This run uses the IHP SG13G2 PDK with a modified .lib file. The gates' delay, capacitance and power values were changed, so the results differ from those of the original IHP SG13G2. The other PDK files (.lef, .gds, wire RC) are unchanged.

File: src/rtl/vram_line_fetch.sv
// vram_line_fetch: streams one display line per lineStart pulse from VRAM into a
// double-buffered line store. Each line is LINE_BYTES bytes read from
// consecutive addresses starting at lineAddr. The pixel generator reads the
// other bank of the store at the same time.
//
// Ports:
//   clk, rst        system clock, synchronous active-high reset
//   lineStart       one-cycle pulse: swap banks and start fetching a new line
//   lineAddr        VRAM base address of the line, sampled with lineStart
//   readoutAddr     registered VRAM display-side read address
//   readoutData     VRAM display-side read data
//   pixRdAddr       byte index into the display bank
//   pixRdData       registered display-bank byte (00 when the index is past the line)
//   busy            fetch in progress (ARM or FETCH)
//   done            one-cycle pulse on the final capture edge
//   overrun         sticky: lineStart arrived before the fetch completed
//   overrunClr      clears overrun (a coincident new overrun takes priority)
module vram_line_fetch #(
  parameter int unsigned LINE_BYTES = 80,
  parameter int unsigned ADDR_W     = 13
) (
  input  logic              clk,
  input  logic              rst,
  input  logic              lineStart,
  input  logic [ADDR_W-1:0] lineAddr,
  output logic [ADDR_W-1:0] readoutAddr,
  input  logic [7:0]        readoutData,
  input  logic [6:0]        pixRdAddr,
  output logic [7:0]        pixRdData,
  output logic              busy,
  output logic              done,
  output logic              overrun,
  input  logic              overrunClr
);

  localparam int unsigned IDX_W     = 7;
  localparam int unsigned BUF_DEPTH = 256;
  localparam logic [IDX_W-1:0] LAST_IDX     = IDX_W'(LINE_BYTES - 1);
  localparam logic [7:0]       LINE_BYTES_W = 8'(LINE_BYTES);

  typedef enum logic [1:0] {
    IDLE  = 2'd0,
    ARM   = 2'd1,
    FETCH = 2'd2
  } fetchStateT;

  fetchStateT state;
  fetchStateT stateNext;

  logic             phase;
  logic             fillBank;
  logic [IDX_W-1:0] idx;
  logic             captureEdge;
  logic             finalEdge;
  logic             abortFetch;

  // Two banks of 128 bytes each, addressed {bank, byteIndex}; never reset.
  logic [7:0] lineBuf [BUF_DEPTH];

  // State register.
  always_ff @(posedge clk) begin
    if (rst) begin
      state <= IDLE;
    end else begin
      state <= stateNext;
    end
  end

  // Next-state and edge qualification.
  always_comb begin
    stateNext   = state;
    captureEdge = 1'b0;
    finalEdge   = 1'b0;
    abortFetch  = 1'b0;

    // phase==1 edges carry the data the VRAM sampled on the preceding phase==0 edge.
    captureEdge = (state == FETCH) && phase;
    finalEdge   = captureEdge && (idx == LAST_IDX);
    abortFetch  = lineStart && (state != IDLE) && !finalEdge;

    case (state)
      IDLE:    if (lineStart) stateNext = ARM;
      // The VRAM latches readoutAddr on this phase==0 edge.
      ARM:     if (!phase) stateNext = FETCH;
      FETCH:   if (finalEdge) stateNext = IDLE;
      default: stateNext = IDLE;
    endcase

    // A new line always restarts in ARM, after any final capture completes.
    if (lineStart) stateNext = ARM;
  end

  // Phase tracker, fetch pointers, status flags and pixel readout.
  always_ff @(posedge clk) begin
    if (rst) begin
      phase       <= 1'b0;
      fillBank    <= 1'b0;
      idx         <= '0;
      readoutAddr <= '0;
      pixRdData   <= '0;
      busy        <= 1'b0;
      done        <= 1'b0;
      overrun     <= 1'b0;
    end else begin
      phase <= ~phase;

      if (captureEdge) begin
        idx         <= idx + IDX_W'(1);
        readoutAddr <= readoutAddr + ADDR_W'(1);
      end

      if (lineStart) begin
        idx         <= '0;
        readoutAddr <= lineAddr;
        fillBank    <= ~fillBank;
      end

      busy <= (stateNext != IDLE);
      done <= finalEdge;

      if (abortFetch) begin
        overrun <= 1'b1;
      end else if (overrunClr) begin
        overrun <= 1'b0;
      end

      // Uses the pre-swap display bank on a lineStart edge.
      if ({1'b0, pixRdAddr} < LINE_BYTES_W) begin
        pixRdData <= lineBuf[{~fillBank, pixRdAddr}];
      end else begin
        pixRdData <= 8'h00;
      end
    end
  end

  // Line store write port; the coincident-lineStart capture lands in the old fill bank.
  always_ff @(posedge clk) begin
    if (!rst && captureEdge) begin
      lineBuf[{fillBank, idx}] <= readoutData;
    end
  end

endmodule

File: config.mk
export PLATFORM = ihp-sg13g2
export DESIGN_NAME = vram_line_fetch
export DESIGN_NICKNAME = d
export VERILOG_FILES = /design/src/rtl/vram_line_fetch.sv
export SDC_FILE = /design/constraint.sdc
export NUM_CORES = 2
export LEC_CHECK = 0
export BUFFER_PORTS_ARGS = -buffer_cell sg13g2_buf_2
export CAP_MARGIN = 20
export CORE_MARGIN = 20
export CORE_UTILIZATION = 50
export CTS_BUF_LIST = sg13g2_buf_4
export DETAILED_ROUTE_END_ITERATION = 10
export LIB_FILES = /design/modified/sg13g2_stdcell_typ_1p20V_25C.lib
export PLACE_DENSITY = 0.7
export SLEW_MARGIN = 10
export SYNTH_ARGS = -nofsm -noshare
export SYNTH_HDL_FRONTEND = slang
export SYNTH_SLANG_ARGS = --single-unit
File: constraint.sdc
create_clock -name clk -period 1 [get_ports clk]
set_input_delay 0 -clock clk [delete_from_list [all_inputs] [get_ports clk]]
set_output_delay 0 -clock clk [all_outputs]
set_load 0.05 [all_outputs]
File: ihp-sg13g2_excerpts/config.mk
# Some lines of ihp-sg13g2/config.mk
# The design's config.mk overrides what is set with ?=.
export DONT_USE_CELLS += \
sg13g2_lgcp_1 \
sg13g2_sighold \
sg13g2_slgcp_1 \
sg13g2_dfrbp_2
export MIN_ROUTING_LAYER    ?= Metal2
export MAX_ROUTING_LAYER    ?= Metal5
File: ihp-sg13g2_excerpts/tech.lef
# Some lines of ihp-sg13g2/lef/sg13g2_tech.lef
LAYER Metal2
  TYPE ROUTING ;
  DIRECTION VERTICAL ;
  PITCH 0.48 ;
  WIDTH 0.20 ;
END Metal2
LAYER Metal3
  TYPE ROUTING ;
  DIRECTION HORIZONTAL ;
  PITCH 0.42 ;
  WIDTH 0.20 ;
END Metal3
LAYER Metal4
  TYPE ROUTING ;
  DIRECTION VERTICAL ;
  PITCH 0.48 ;
  WIDTH 0.20 ;
END Metal4
LAYER Metal5
  TYPE ROUTING ;
  DIRECTION HORIZONTAL ;
  PITCH 0.42 ;
  WIDTH 0.20 ;
END Metal5
# Some lines of ihp-sg13g2/lef/sg13g2_stdcell.lef
SITE CoreSite
  CLASS CORE ;
  SIZE 0.48 BY 3.78 ;
END CoreSite
File: ihp-sg13g2_excerpts/setRC.tcl
# Some lines of ihp-sg13g2/setRC.tcl
# Resistance in kohm and capacitance in pF, per um of wire. Final timing uses extracted values instead.
set_layer_rc -layer Metal2 -resistance 2.53519E-03 -capacitance 1.69121E-04
set_layer_rc -layer Metal3 -resistance 1.54329E-03 -capacitance 1.82832E-04
set_layer_rc -layer Metal4 -resistance 6.31424E-04 -capacitance 1.66454E-04
set_layer_rc -layer Metal5 -resistance 6.84051E-04 -capacitance 8.57431E-05
set_wire_rc -signal -resistance 2.07259E-03 -capacitance 1.73072E-04
set_wire_rc -clock -resistance 2.48603E-03 -capacitance 1.44812E-04
File: ihp-sg13g2_excerpts/modified/cells.lib
/* Modified .lib (not the original IHP SG13G2 values) */
/* An excerpt, not the whole library; the values are the modified ones that the flow read. Cells:
   for some kinds of gate, the type with the most instances after synthesis. It also covers part of
   the worst setup path after layout. Delay tables are given for some arcs of that path, cut to the
   rows and columns near its slews and loads. Where several tables fit an arc's edges, the slowest
   sets its delay; tables that set no delay on this path are left out. Further tables are examples,
   with their first few index points only. Everything else is left out. */
/* /design/modified/sg13g2_stdcell_typ_1p20V_25C.lib (modified) */
library (sg13g2_stdcell_typ_1p20V_25C) {
  delay_model : table_lookup;
  capacitive_load_unit (1,pf);
  leakage_power_unit : "1pW";
  time_unit : "1ns";
  voltage_unit : "1V";
  nom_voltage : 1.2;
  power_lut_template (POWER_7x7ds1) {
    variable_1 : input_transition_time;
    variable_2 : total_output_net_capacitance;
  }
  lu_table_template (TIMING_DELAY_7x7ds1) {
    variable_1 : input_net_transition;
    variable_2 : total_output_net_capacitance;
  }
  power_lut_template (passive_POWER_7x1ds1) {
    variable_1 : input_transition_time;
  }
  cell (sg13g2_a221oi_1) {
    area : 14.5152;
    pin (Y) {
      direction : "output";
      function : "!((A1*A2)+(B1*B2)+C1)";
      timing () {
        related_pin : "B1";
        timing_sense : negative_unate;
        timing_type : combinational;
        when : "(A1 * !A2 * B2 * !C1)";
        cell_rise (TIMING_DELAY_7x7ds1) {
          index_1 ("0.0186, 0.0966");
          index_2 ("0.001, 0.0234, 0.039");
          values ( \
            "0.0744398, 0.231061, 0.338354", \
            "0.0952419, 0.254241, 0.362" \
          );
        }
      }
    }
    pin (A1) {
      direction : "input";
      capacitance : 0.00367852;
    }
    pin (A2) {
      direction : "input";
      capacitance : 0.00372306;
    }
    pin (B1) {
      direction : "input";
      capacitance : 0.00362642;
    }
    pin (B2) {
      direction : "input";
      capacitance : 0.00374553;
    }
    pin (C1) {
      direction : "input";
      capacitance : 0.00354132;
    }
  }
  cell (sg13g2_a22oi_1) {
    area : 10.8486;
    cell_leakage_power : 174.97;
    pin (Y) {
      direction : "output";
      function : "!((A1*A2)+(B1*B2))";
    }
    pin (A1) {
      direction : "input";
      capacitance : 0.00384848;
    }
    pin (A2) {
      direction : "input";
      capacitance : 0.00383866;
    }
    pin (B1) {
      direction : "input";
      capacitance : 0.00376696;
    }
    pin (B2) {
      direction : "input";
      capacitance : 0.00373908;
    }
  }
  cell (sg13g2_and2_1) {
    area : 9.072;
    cell_leakage_power : 228.433;
    pin (X) {
      direction : "output";
      function : "(A*B)";
      timing () {
        related_pin : "A";
        timing_sense : positive_unate;
        timing_type : combinational;
        cell_rise (TIMING_DELAY_7x7ds1) {
          index_1 ("0.0186, 0.0966");
          index_2 ("0.001, 0.0234");
          values ( \
            "0.0570158, 0.116171", \
            "0.084699, 0.144691" \
          );
        }
      }
    }
    pin (A) {
      direction : "input";
      capacitance : 0.00312735;
    }
    pin (B) {
      direction : "input";
      capacitance : 0.00311943;
    }
  }
  cell (sg13g2_buf_16) {
    area : 45.36;
    pin (X) {
      direction : "output";
      function : "A";
      timing () {
        related_pin : "A";
        timing_sense : positive_unate;
        timing_type : combinational;
        cell_rise (TIMING_DELAY_7x7ds1) {
          index_1 ("0.0186, 0.0966, 0.174");
          index_2 ("0.001, 0.3744");
          values ( \
            "0.0486936, 0.11305", \
            "0.0814407, 0.146835", \
            "0.102683, 0.169831" \
          );
        }
      }
    }
    pin (A) {
      direction : "input";
      capacitance : 0.0197779;
    }
  }
  cell (sg13g2_buf_2) {
    area : 9.072;
    pin (X) {
      direction : "output";
      function : "A";
      timing () {
        related_pin : "A";
        timing_sense : positive_unate;
        timing_type : combinational;
        cell_rise (TIMING_DELAY_7x7ds1) {
          index_1 ("0.0186, 0.0966, 0.174, 0.3294, 0.6408");
          index_2 ("0.001, 0.0468, 0.078, 0.1296");
          values ( \
            "0.0487794, 0.109796, 0.147871, 0.210469", \
            "0.0813523, 0.143309, 0.181343, 0.243897", \
            "0.102428, 0.165673, 0.203765, 0.266397", \
            "0.132929, 0.199854, 0.237326, 0.299592", \
            "0.174815, 0.250342, 0.28742, 0.349064" \
          );
        }
      }
    }
    pin (A) {
      direction : "input";
      capacitance : 0.00303834;
    }
  }
  cell (sg13g2_buf_8) {
    area : 23.5872;
    cell_leakage_power : 547.225;
    pin (X) {
      direction : "output";
      function : "A";
      timing () {
        related_pin : "A";
        timing_sense : positive_unate;
        timing_type : combinational;
        cell_rise (TIMING_DELAY_7x7ds1) {
          index_1 ("0.0186, 0.0966, 0.174");
          index_2 ("0.001, 0.1872");
          values ( \
            "0.0486072, 0.111979", \
            "0.0815003, 0.145895", \
            "0.1029, 0.169003" \
          );
        }
      }
      internal_power () {
        related_pin : "A";
        rise_power (POWER_7x7ds1) {
          index_1 ("0.0186, 0.0966, 0.174");
          index_2 ("0.001, 0.1872");
          values ( \
            "0.0472397, 0.0526424", \
            "0.0463091, 0.0500476", \
            "0.0468906, 0.0492652" \
          );
        }
      }
    }
    pin (A) {
      direction : "input";
      capacitance : 0.0099363;
    }
  }
  cell (sg13g2_dfrbpq_1) {
    area : 48.9888;
    cell_leakage_power : 638.145;
    pin (Q) {
      direction : "output";
      function : "IQ";
      timing () {
        related_pin : "CLK";
        timing_sense : non_unate;
        timing_type : rising_edge;
        cell_rise (TIMING_DELAY_7x7ds1) {
          index_1 ("0.0186, 0.0966, 0.174");
          index_2 ("0.001, 0.0234, 0.039");
          values ( \
            "0.154749, 0.21934, 0.262223", \
            "0.191944, 0.257105, 0.300103", \
            "0.217356, 0.282398, 0.325384" \
          );
        }
      }
    }
    pin (CLK) {
      direction : "input";
      capacitance : 0.0034898;
      internal_power () {
        rise_power (passive_POWER_7x1ds1) {
          index_1 ("0.0186, 0.0966");
          values ( \
            "0.0154655, 0.0149247" \
          );
        }
      }
    }
    pin (D) {
      direction : "input";
      capacitance : 0.00178872;
    }
    pin (RESET_B) {
      direction : "input";
      capacitance : 0.00640919;
    }
    ff (IQ,IQN) {
      clear : "RESET_B'";
      clocked_on : "CLK";
      next_state : "D";
    }
  }
  cell (sg13g2_inv_1) {
    area : 5.4432;
    cell_leakage_power : 56.0728;
    pin (Y) {
      direction : "output";
      function : "!(A)";
      timing () {
        related_pin : "A";
        timing_sense : negative_unate;
        timing_type : combinational;
        cell_rise (TIMING_DELAY_7x7ds1) {
          index_1 ("0.0186, 0.0966");
          index_2 ("0.001, 0.0234, 0.039");
          values ( \
            "0.0201534, 0.083199, 0.125574", \
            "0.0390367, 0.124831, 0.168895" \
          );
        }
      }
    }
    pin (A) {
      direction : "input";
      capacitance : 0.00384238;
    }
  }
  cell (sg13g2_mux2_1) {
    area : 18.144;
    cell_leakage_power : 418.776;
    pin (X) {
      direction : "output";
      function : "(!S*A0)+(S*A1)";
      internal_power () {
        related_pin : "S";
        rise_power (POWER_7x7ds1) {
          index_1 ("0.0186, 0.0966");
          index_2 ("0.001, 0.0234, 0.039");
          values ( \
            "0.0125259, 0.0130512, 0.0130891", \
            "0.0123999, 0.0128985, 0.0129791" \
          );
        }
      }
    }
    pin (A0) {
      direction : "input";
      capacitance : 0.00283616;
    }
    pin (A1) {
      direction : "input";
      capacitance : 0.0029423;
    }
    pin (S) {
      direction : "input";
      capacitance : 0.00515132;
    }
  }
  cell (sg13g2_mux4_1) {
    area : 38.1024;
    pin (X) {
      direction : "output";
      function : "(A0*(!S0*!S1))+(A1*(S0*!S1))+(A2*(!S0*S1))+(A3*(S0*S1))";
      timing () {
        related_pin : "A3";
        timing_sense : positive_unate;
        timing_type : combinational;
        cell_fall (TIMING_DELAY_7x7ds1) {
          index_1 ("0.0186, 0.0966");
          index_2 ("0.001, 0.0234");
          values ( \
            "0.168213, 0.247539", \
            "0.198183, 0.277371" \
          );
        }
      }
      timing () {
        related_pin : "S1";
        timing_sense : negative_unate;
        timing_type : combinational;
        when : "(A0 * !A2 * !S0)";
        cell_fall (TIMING_DELAY_7x7ds1) {
          index_1 ("0.0186, 0.0966");
          index_2 ("0.001, 0.0234");
          values ( \
            "0.105419, 0.183971", \
            "0.138925, 0.216245" \
          );
        }
      }
    }
    pin (A0) {
      direction : "input";
      capacitance : 0.00283805;
    }
    pin (A1) {
      direction : "input";
      capacitance : 0.00281493;
    }
    pin (A2) {
      direction : "input";
      capacitance : 0.00283667;
    }
    pin (A3) {
      direction : "input";
      capacitance : 0.00289967;
    }
    pin (S0) {
      direction : "input";
      capacitance : 0.00841376;
    }
    pin (S1) {
      direction : "input";
      capacitance : 0.00511841;
    }
  }
  cell (sg13g2_nand2_2) {
    area : 10.8864;
    cell_leakage_power : 141.324;
    pin (Y) {
      direction : "output";
      function : "!(A*B)";
      timing () {
        related_pin : "A";
        timing_sense : negative_unate;
        timing_type : combinational;
        cell_rise (TIMING_DELAY_7x7ds1) {
          index_1 ("0.0186, 0.0966");
          index_2 ("0.001, 0.0468, 0.078");
          values ( \
            "0.0128802, 0.0546167, 0.0819416", \
            "0.0245523, 0.0814918, 0.109765" \
          );
        }
      }
    }
    pin (A) {
      direction : "input";
      capacitance : 0.0062067;
    }
    pin (B) {
      direction : "input";
      capacitance : 0.00634157;
    }
  }
  cell (sg13g2_nor2_1) {
    area : 7.2576;
    cell_leakage_power : 79.6066;
    pin (Y) {
      direction : "output";
      function : "!(A+B)";
    }
    pin (A) {
      direction : "input";
      capacitance : 0.00349678;
    }
    pin (B) {
      direction : "input";
      capacitance : 0.00335692;
    }
  }
  cell (sg13g2_nor2b_2) {
    area : 12.7008;
    pin (Y) {
      direction : "output";
      function : "!(A+!B_N)";
      timing () {
        related_pin : "B_N";
        timing_sense : positive_unate;
        timing_type : combinational;
        cell_rise (TIMING_DELAY_7x7ds1) {
          index_1 ("0.0186, 0.0966");
          index_2 ("0.001, 0.0468, 0.078");
          values ( \
            "0.0455632, 0.12411, 0.176192", \
            "0.0676187, 0.146234, 0.198482" \
          );
        }
      }
    }
    pin (A) {
      direction : "input";
      capacitance : 0.0065224;
    }
    pin (B_N) {
      direction : "input";
      capacitance : 0.00308254;
    }
  }
  cell (sg13g2_o21ai_1) {
    area : 9.072;
    cell_leakage_power : 143.103;
    pin (Y) {
      direction : "output";
      function : "!((A1+A2)*B1)";
      timing () {
        related_pin : "A1";
        timing_sense : negative_unate;
        timing_type : combinational;
        cell_rise (TIMING_DELAY_7x7ds1) {
          index_1 ("0.0186, 0.0966, 0.174");
          index_2 ("0.001, 0.0234, 0.039");
          values ( \
            "0.0481259, 0.161011, 0.238308", \
            "0.0686508, 0.184343, 0.261844", \
            "0.0819965, 0.204311, 0.282095" \
          );
        }
      }
    }
    pin (A1) {
      direction : "input";
      capacitance : 0.00451788;
    }
    pin (A2) {
      direction : "input";
      capacitance : 0.0044764;
    }
    pin (B1) {
      direction : "input";
      capacitance : 0.0043009;
    }
  }
  cell (sg13g2_or2_1) {
    area : 9.072;
    cell_leakage_power : 110.299;
    pin (X) {
      direction : "output";
      function : "(A+B)";
      timing () {
        related_pin : "A";
        timing_sense : positive_unate;
        timing_type : combinational;
        cell_rise (TIMING_DELAY_7x7ds1) {
          index_1 ("0.0186, 0.0966, 0.174");
          index_2 ("0.001, 0.0234");
          values ( \
            "0.049039, 0.106437", \
            "0.0813714, 0.139224", \
            "0.102222, 0.160832" \
          );
        }
      }
    }
    pin (A) {
      direction : "input";
      capacitance : 0.00313531;
    }
    pin (B) {
      direction : "input";
      capacitance : 0.00291734;
    }
  }
  cell (sg13g2_tiehi) {
    area : 7.2576;
    cell_leakage_power : 84.7765;
    pin (L_HI) {
      direction : "output";
      function : "1";
    }
  }
  cell (sg13g2_xor2_1) {
    area : 14.5152;
    cell_leakage_power : 201.451;
    pin (X) {
      direction : "output";
      function : "(A^B)";
      timing () {
        related_pin : "A";
        timing_sense : non_unate;
        timing_type : combinational;
        cell_rise (TIMING_DELAY_7x7ds1) {
          index_1 ("0.0186, 0.0966, 0.174");
          index_2 ("0.001, 0.0234, 0.039");
          values ( \
            "0.0369975, 0.12012, 0.177051", \
            "0.0550239, 0.140973, 0.198089", \
            "0.0660555, 0.158527, 0.216121" \
          );
        }
      }
    }
    pin (A) {
      direction : "input";
      capacitance : 0.00660706;
    }
    pin (B) {
      direction : "input";
      capacitance : 0.00590595;
    }
  }
}
# results with the modified .lib
== Word level (Yosys, flattened, before mapping) ==
Memories as Yosys holds them, arrays and structs flattened. A register that Yosys moved wholly into a read port is not among the register bits.
Index checks and enable logic that the tools add are counted.
Widths: inputs -> output; s select.

* Equality and inequality tests: 3
* Mux-type cells: 10
* Add/sub/neg operators: 2
* Bitwise operators: 3
* Order comparisons: 1
* Reduce and logical (&&, ||, !) cells: 14

{| class="wikitable"
|+ Operator list
! operator !! count
|-
| $mux 13 || 2
|-
| $add 13x1->13 const B || 1
|-
| $reduce_bool 2->1 || 4
|-
| $add 7x1->7 const B || 1
|-
| $eq 7x7->1 const B || 1
|-
| $lt 7x7->1 const B || 1
|-
| $mux 2 || 3
|-
| $pmux 2 s3 || 1
|-
| $logic_and 1x1->1 || 5
|-
| $mux 1 || 4
|-
| $reduce_or 2->1 || 2
|-
| $not 1->1 || 3
|-
| $eq 2x1->1 const B || 1
|-
| $eq 2x2->1 const B || 1
|-
| $logic_not 1->1 || 2
|-
| $logic_not 2->1 || 1
|}

* Output and inout port bits: 24
* Logic and storage cells: 42
* Memories kept: 1
* Flip-flop bits (word level): 27
* Input port bits: 32
* Memory bits (writable): 2048

{| class="wikitable"
|+ Memory list
! name !! depth !! width !! rd ports !! clocked after memory_dff !! write ports !! line !! RTL
|-
| lineBuf || 256 || 8 || 1 || 1 || 1 || 58 || <nowiki>logic [7:0] lineBuf [BUF_DEPTH];</nowiki>
|}

== Logic depth before layout (Yosys ltp) ==
* Word-level depth: 7
* Depth in mapped cells: 11
* Depth with buffers taken out: 7

== Least setup slack after synthesis ==
Ideal clock, no wire load.

* Kind: reg2reg
* Start point: register readoutAddr[0]
* End point: register readoutAddr[8]
* Required time: 0.883 ns
* Buffers on the path: 1
* Setup slack: -0.093 ns
* Period minus slack after synthesis: 1.093 ns
* Cell stages (with the launch flop): 9
* Arrival: 0.976 ns
* Path through: dfrbpq_1 > nand3_1 > nor4_2 > and2_1 > buf_8 > nand3_1 > xor2_1 > o21ai_1 > nor2b_1

* Longest elaborated chain between the ends: 3

{| class="wikitable"
|+ RTL lines
! item !! line !! RTL
|-
| from (decl) || 26 || <nowiki>output logic [ADDR_W-1:0] readoutAddr,</nowiki>
|-
| from (signal assigned) || 109 || <nowiki>readoutAddr <= readoutAddr + ADDR_W'(1);</nowiki>
|-
| from (signal assigned) || 114 || <nowiki>readoutAddr <= lineAddr;</nowiki>
|-
| $add 13x1->13 || 109 ||
|-
| $mux 13 || 107 || <nowiki>if (captureEdge) begin</nowiki>
|-
| $mux 13 || 112 || <nowiki>if (lineStart) begin</nowiki>
|}

Every way passes these cells. The select of a mux whose other input is x is not followed.
A chain may end at the register's enable or synchronous reset.

== Final worst setup path ==
* Start point: input pixRdAddr[0]
* End point: register pixRdData[5] (read register of lineBuf)

* Longest elaborated chain between the ends: 3

{| class="wikitable"
|+ RTL lines
! item !! line !! RTL
|-
| from (decl) || 28 || <nowiki>input logic [6:0] pixRdAddr,</nowiki>
|-
| $lt 7x7->1 || 128 || <nowiki>if ({1'b0, pixRdAddr} < LINE_BYTES_W) begin</nowiki>
|-
| $not 1->1 (no source line) || - ||
|-
| $reduce_or 2->1 (no source line) || - ||
|-
| to (decl) || 29 || <nowiki>output logic [7:0] pixRdData,</nowiki>
|}

Several ways; a longest one is shown, not always the timed one.

== The excerpt's cells in the synthesized netlist ==
{| class="wikitable"
|+ Cells by type
! cell type !! count !! area of all instances (um^2)
|-
| mux2_1 || 1574 || 28558.7
|-
| dfrbpq_1 || 1555 || 76177.6
|-
| mux4_1 || 398 || 15164.8
|-
| buf_8 || 267 || 6297.8
|-
| nand2_2 || 164 || 1785.4
|-
| nor2_1 || 90 || 653.2
|-
| o21ai_1 || 61 || 553.4
|-
| a22oi_1 || 53 || 575.0
|-
| buf_2 || 31 || 281.2
|-
| buf_16 || 24 || 1088.6
|-
| a221oi_1 || 19 || 275.8
|-
| and2_1 || 19 || 172.4
|-
| xor2_1 || 12 || 174.2
|-
| inv_1 || 12 || 65.3
|-
| or2_1 || 10 || 90.7
|-
| nor2b_2 || 1 || 12.7
|-
| tiehi || 1 || 7.3
|-
| other types (21) || 770 || 7350.1
|-
| all cells || 5061 || 139284.0
|}

== Slew, load and delay along the final worst setup path ==
With extracted wires. A load is pins plus wire; the timer also models wire resistance, so a delay can differ from the table's value at that load.

* Kind: in2reg
* Arrival at the input port: 0.0000 ns

{| class="wikitable"
|+ Arc by arc
! cell type !! pins !! edge in and out !! input wire delay (ns) !! input transition (ns) !! fanout !! load capacitance (pF) !! cell delay (ns)
|-
| buf_2 || A->X || rise->rise || 0.0000 || 0.0001 || 4 || 0.0945 || 0.1566
|-
| buf_16 || A->X || rise->rise || 0.0034 || 0.1725 || 2 || 0.0451 || 0.1099
|-
| buf_2 || A->X || rise->rise || 0.0007 || 0.0278 || 8 || 0.1212 || 0.1960
|-
| buf_2 || A->X || rise->rise || 0.0008 || 0.2197 || 8 || 0.0880 || 0.2228
|-
| buf_8 || A->X || rise->rise || 0.0045 || 0.1617 || 6 || 0.0792 || 0.1253
|-
| buf_16 || A->X || rise->rise || 0.0046 || 0.0493 || 8 || 0.0754 || 0.0733
|-
| buf_8 || A->X || rise->rise || 0.0038 || 0.0290 || 8 || 0.0649 || 0.0735
|-
| mux4_1 || S1->X || rise->fall || 0.0017 || 0.0387 || 1 || 0.0109 || 0.1486
|-
| mux4_1 || A3->X || fall->fall || 0.0002 || 0.0602 || 1 || 0.0090 || 0.2126
|-
| a221oi_1 || B1->Y || fall->rise || 0.0001 || 0.0543 || 1 || 0.0333 || 0.3093
|-
| buf_2 || A->X || rise->rise || 0.0016 || 0.3627 || 1 || 0.0104 || 0.1513
|-
| nor2b_2 || B_N->Y || rise->rise || 0.0002 || 0.0400 || 1 || 0.0221 || 0.0876
|-
| nor3_1 || C->Y || rise->fall || 0.0006 || 0.0643 || 1 || 0.0033 || 0.0255
|}

* Arrival: 1.9144 ns
* Required time: 1.5041 ns
* Setup slack: -0.4103 ns

# results with the modified .lib
==> flow_metrics.py <==
metrics = {
    "outcome": {
        "outcome": "finished, violations left",
        "violations": "max-fanout violations, negative setup slack",
    },
    "sta": {
        "max_freq_mhz": 709,
        "fin_skew_ps": 33.6,
        "setup_tns_ps": -332410,
        "post-route-period-util_pct": 141,
        "drv_fanout": 1,
        "grt_setup_unrepaired": "yes",
        "max_slew_margin_pct": 84.2,
        "setup_slack_ps": -410,
        "period_needed_ps": 1410,
        "drv_slew": 0,
        "worst_pin_slew_ps": 397,
        "setup_viol": 1547,
        "hold_viol": 0,
        "timing.hold.ws_ps": 115,
    },
    "synth": {
        "ys_seq_area_share_pct": 54.7,
        "synth_comb_area_leader": "multiplexers",
        "synthCells": 5061,
        "synthXorXnorAreaFrac_pct": 0.219,
        "synth_compound_area_share_pct": 1.41,
        "synthMuxAreaShare_pct": 31.4,
        "yosys_warnings": 1,
        "synth_simple_gate_area_share_pct": 4.08,
        "synth-main-ff-cell": "dfrbpq_1",
        "yosysUniqueCellTypes": 38,
        "yosys_register_bits": 1555,
        "netlist_area_mm2": 0.139,
        "postSynthAreaPerCell_um2": 27.5,
    },
    "floorplanning": {
        "boundaryPins": 56,
        "die_area_mm2": 0.322,
        "die_w_um": 568,
        "fp.dieH_um": 568,
        "core_area_mm2": 0.275,
        "num_rows": 138,
        "start_util_pct": 50.6,
        "tapcell.inserted": 0,
    },
    "detailed_routing": {
        "ant_nets": 0,
        "drc": 0,
        "drt_iter0_drc": 2405,
        "routedWlPerCell_um": 35.0,
        "vias": 48400,
        "viasPerCell": 5.74,
        "routed_wl_mm": 295,
        "drt-pass1-iter-count": 5,
    },
    "worst_setup_path": {
        "rr_startpoint": "lineBuf[91][5]",
        "worstSetupEndpointType": "register",
        "cpMostUsedCell": "buf_2",
        "path_class": "input port to register",
        "slowest_stage": "a221oi_1",
        "cp-start-kind": "input port",
        "cp.required_ps": 1500,
        "path_max_fanout": 8,
        "cpPeakStageDelay_ps": 310,
        "crit_arrival_ps": 1910,
        "cp_cell_sequence": "buf_2 -> buf_16 -> buf_2 -> buf_2 -> buf_8 -> buf_16 -> buf_8 -> mux4_1 -> mux4_1 -> a221oi_1 -> buf_2 -> nor2b_2 -> nor3_1",
        "cp-startpoint": "pixRdAddr[0]",
    },
    "cts": {
        "clock_latency_ps": 620,
        "cts.sinks": 1555,
        "numCtsBuffers": 348,
        "htree_levels": 6,
        "cts_tree": "built",
        "clk_path_buf_depth": 4,
        "clk_pin_slew_ps": 50,
        "root_buffer": "buf_4",
    },
    "power": {
        "peakVddDrop_uv": 18600,
        "p_leak_nw": 10900,
        "finalPower_mw": 162,
        "power_density_mw_per_mm2": 958,
    },
    "global_routing": {
        "grt_pass1_vias": 53000,
        "gr-total-overflow": 0,
        "grt_util_all_layers_pct": 11.6,
        "grt_antenna_before_repair": 1,
        "grt_pass1_wl_mm": 429,
        "grt_max_degree": 17,
    },
    "run": {
        "cap_violations": 0,
    },
    "finish": {
        "utilization_pct": 61.6,
        "regArea_mm2": 0.0762,
        "syn_to_final_growth_pct": 21.8,
        "multi_input_area_mm2": 0.0520,
        "diodes": 0,
        "fin_nets": 8314,
        "nFillCells": 12900,
        "drive_gt1_share_pct": 17.5,
    },
    "placement": {
        "place_ws_ps": -1380,
        "gp_congestion": 0.479,
        "io_buffers": 55,
        "dpl.hpwl_mm": 226,
    },
    "worst_hold_path": {
        "hp-start": "readoutData[0]",
        "hold_class": "input port to register",
    },
}
-- sequential cells by signal, indices dropped and copies added (netlist names) --
register,flops
lineBuf,1520
readoutAddr,13
pixRdData,8
idx,7
state,2
busy,1
done,1
fillBank,1
overrun,1
phase,1
-- cell families (layout without fill, tap and decap cells) --
| group | count (synthesis) | after routing |
|---|---|---|
| AO/OA/AOI/OAI | 191 | 191 |
| flip-flops | 1555 | 1555 |
| AND/OR/NAND/NOR | 623 | 623 |
| buffers and inverters | 698 | 2522 |
| other | 1 | 1555 |
| multiplexers | 1972 | 1972 |
| XOR/XNOR | 21 | 21 |
-- power breakdown --
part / internal (mW) / switching (mW) / total, mW
combinational: 4.16 / 3.57 / 7.73
clock: 18.7 / 18.4 / 37.0
sequential: 118 / 0.0826 / 118
-- placed cells by master (no fill, tap or decap), types with 2 or more instances in the layout --
cell / instances
nor2_1: 90
nand2_2: 231
a221oi_1: 19
nor3_1: 23
a21o_1: 7
xnor2_1: 9
and2_2: 13
and2_1: 15
nor2b_2: 2
xor2_1: 12
o21ai_1: 61
a22oi_1: 53
buf_2: 255
nand3b_1: 4
a21oi_2: 4
mux4_1: 398
dlygate4sd3_1: 63
mux2_2: 3
mux2_1: 1571
tiehi: 1555
buf_8: 369
nor3_2: 2
nor2b_1: 19
dfrbpq_1: 1542
a21oi_1: 46
and4_1: 3
nand2b_1: 57
nor4_1: 7
nand2_1: 83
inv_2: 42
nor4_2: 5
nand3_1: 40
buf_4: 494
or2_1: 10
inv_1: 99
buf_1: 1162
buf_16: 37
dfrbpq_2: 13
nand4_1: 16
-- synth_stat cells, drive strengths merged (12+ instances only) --
library cell | number | area (um^2)
dfrbpq | 1555 | 76200
inv | 16 | 94.3
nor2 | 91 | 664
mux4 | 398 | 15200
nor4 | 12 | 174
o21ai | 61 | 553
a221oi | 19 | 276
and2 | 28 | 270
buf | 682 | 11300
nand3 | 40 | 363
a22oi | 53 | 575
mux2 | 1574 | 28600
xor2 | 12 | 174
nand4 | 16 | 174
nor3 | 25 | 234
nor2b | 21 | 194
nand2b | 57 | 517
a21oi | 50 | 454
nand2 | 314 | 2870
-- metrics by stage --
| step | std cells | cell area (um^2) |
|---|---|---|
| 2_1_floorplan | 6615 | 151000 |
| 3_3_place_gp | 7820 | 161000 |
| 3_5_place_dp | 7825 | 161000 |
| 4_1_cts | 8425 | 169000 |
| 5_1_grt | 8439 | 170000 |
| 6_report | 8439 | 170000 |
-- area by class of cell --
class / count / area share, %
multi-input cells: 2807 / 30.6
tie cells: 1555 / 6.65
clock buffers: 381 / 3.26
inverters: 16 / 0.0556
repair buffers: 1999 / 14.0
clock inverters: 126 / 0.448
flip-flops and latches: 1555 / 44.9
-- final timing paths --
| path | endpoint | slack (ps) | depth (start not counted) |
|---|---|---|---|
| min | lineBuf[88][0] | 110 | 4 |
| max reg2reg | pixRdData[5] | -340 | 6 |
| max | pixRdData[5] | -410 | 13 |
| min reg2reg | overrun | 280 | 2 |
-- critical path, delay by kind of cell --
family,cells,cell delay (ps)
buf+inv,8,1110
mux,2,360
compound gates,1,310
simple gates,2,120
-- layer usage --
layer   share of wire [%]  routed length (um)  global-route usage (%)  vias up
Metal2                 51              150000                    27.0    22600
Metal1                  -                   -                       -    24900
Metal3                 46              136000                    19.8      880
Metal5              0.035                 103                       0        -
Metal4                2.9                8470                   0.401       13
-- timing repair --
action	4_1_cts	5_1_grt
pin swaps	53	11
hold buffers	59	4
resized for setup	143	23
endpoints found under the hold margin	1532	21
endpoints found under the setup margin	1552	1566
setup buffers	37	11
No activity file was read; power rests on OpenSTA's default activity.
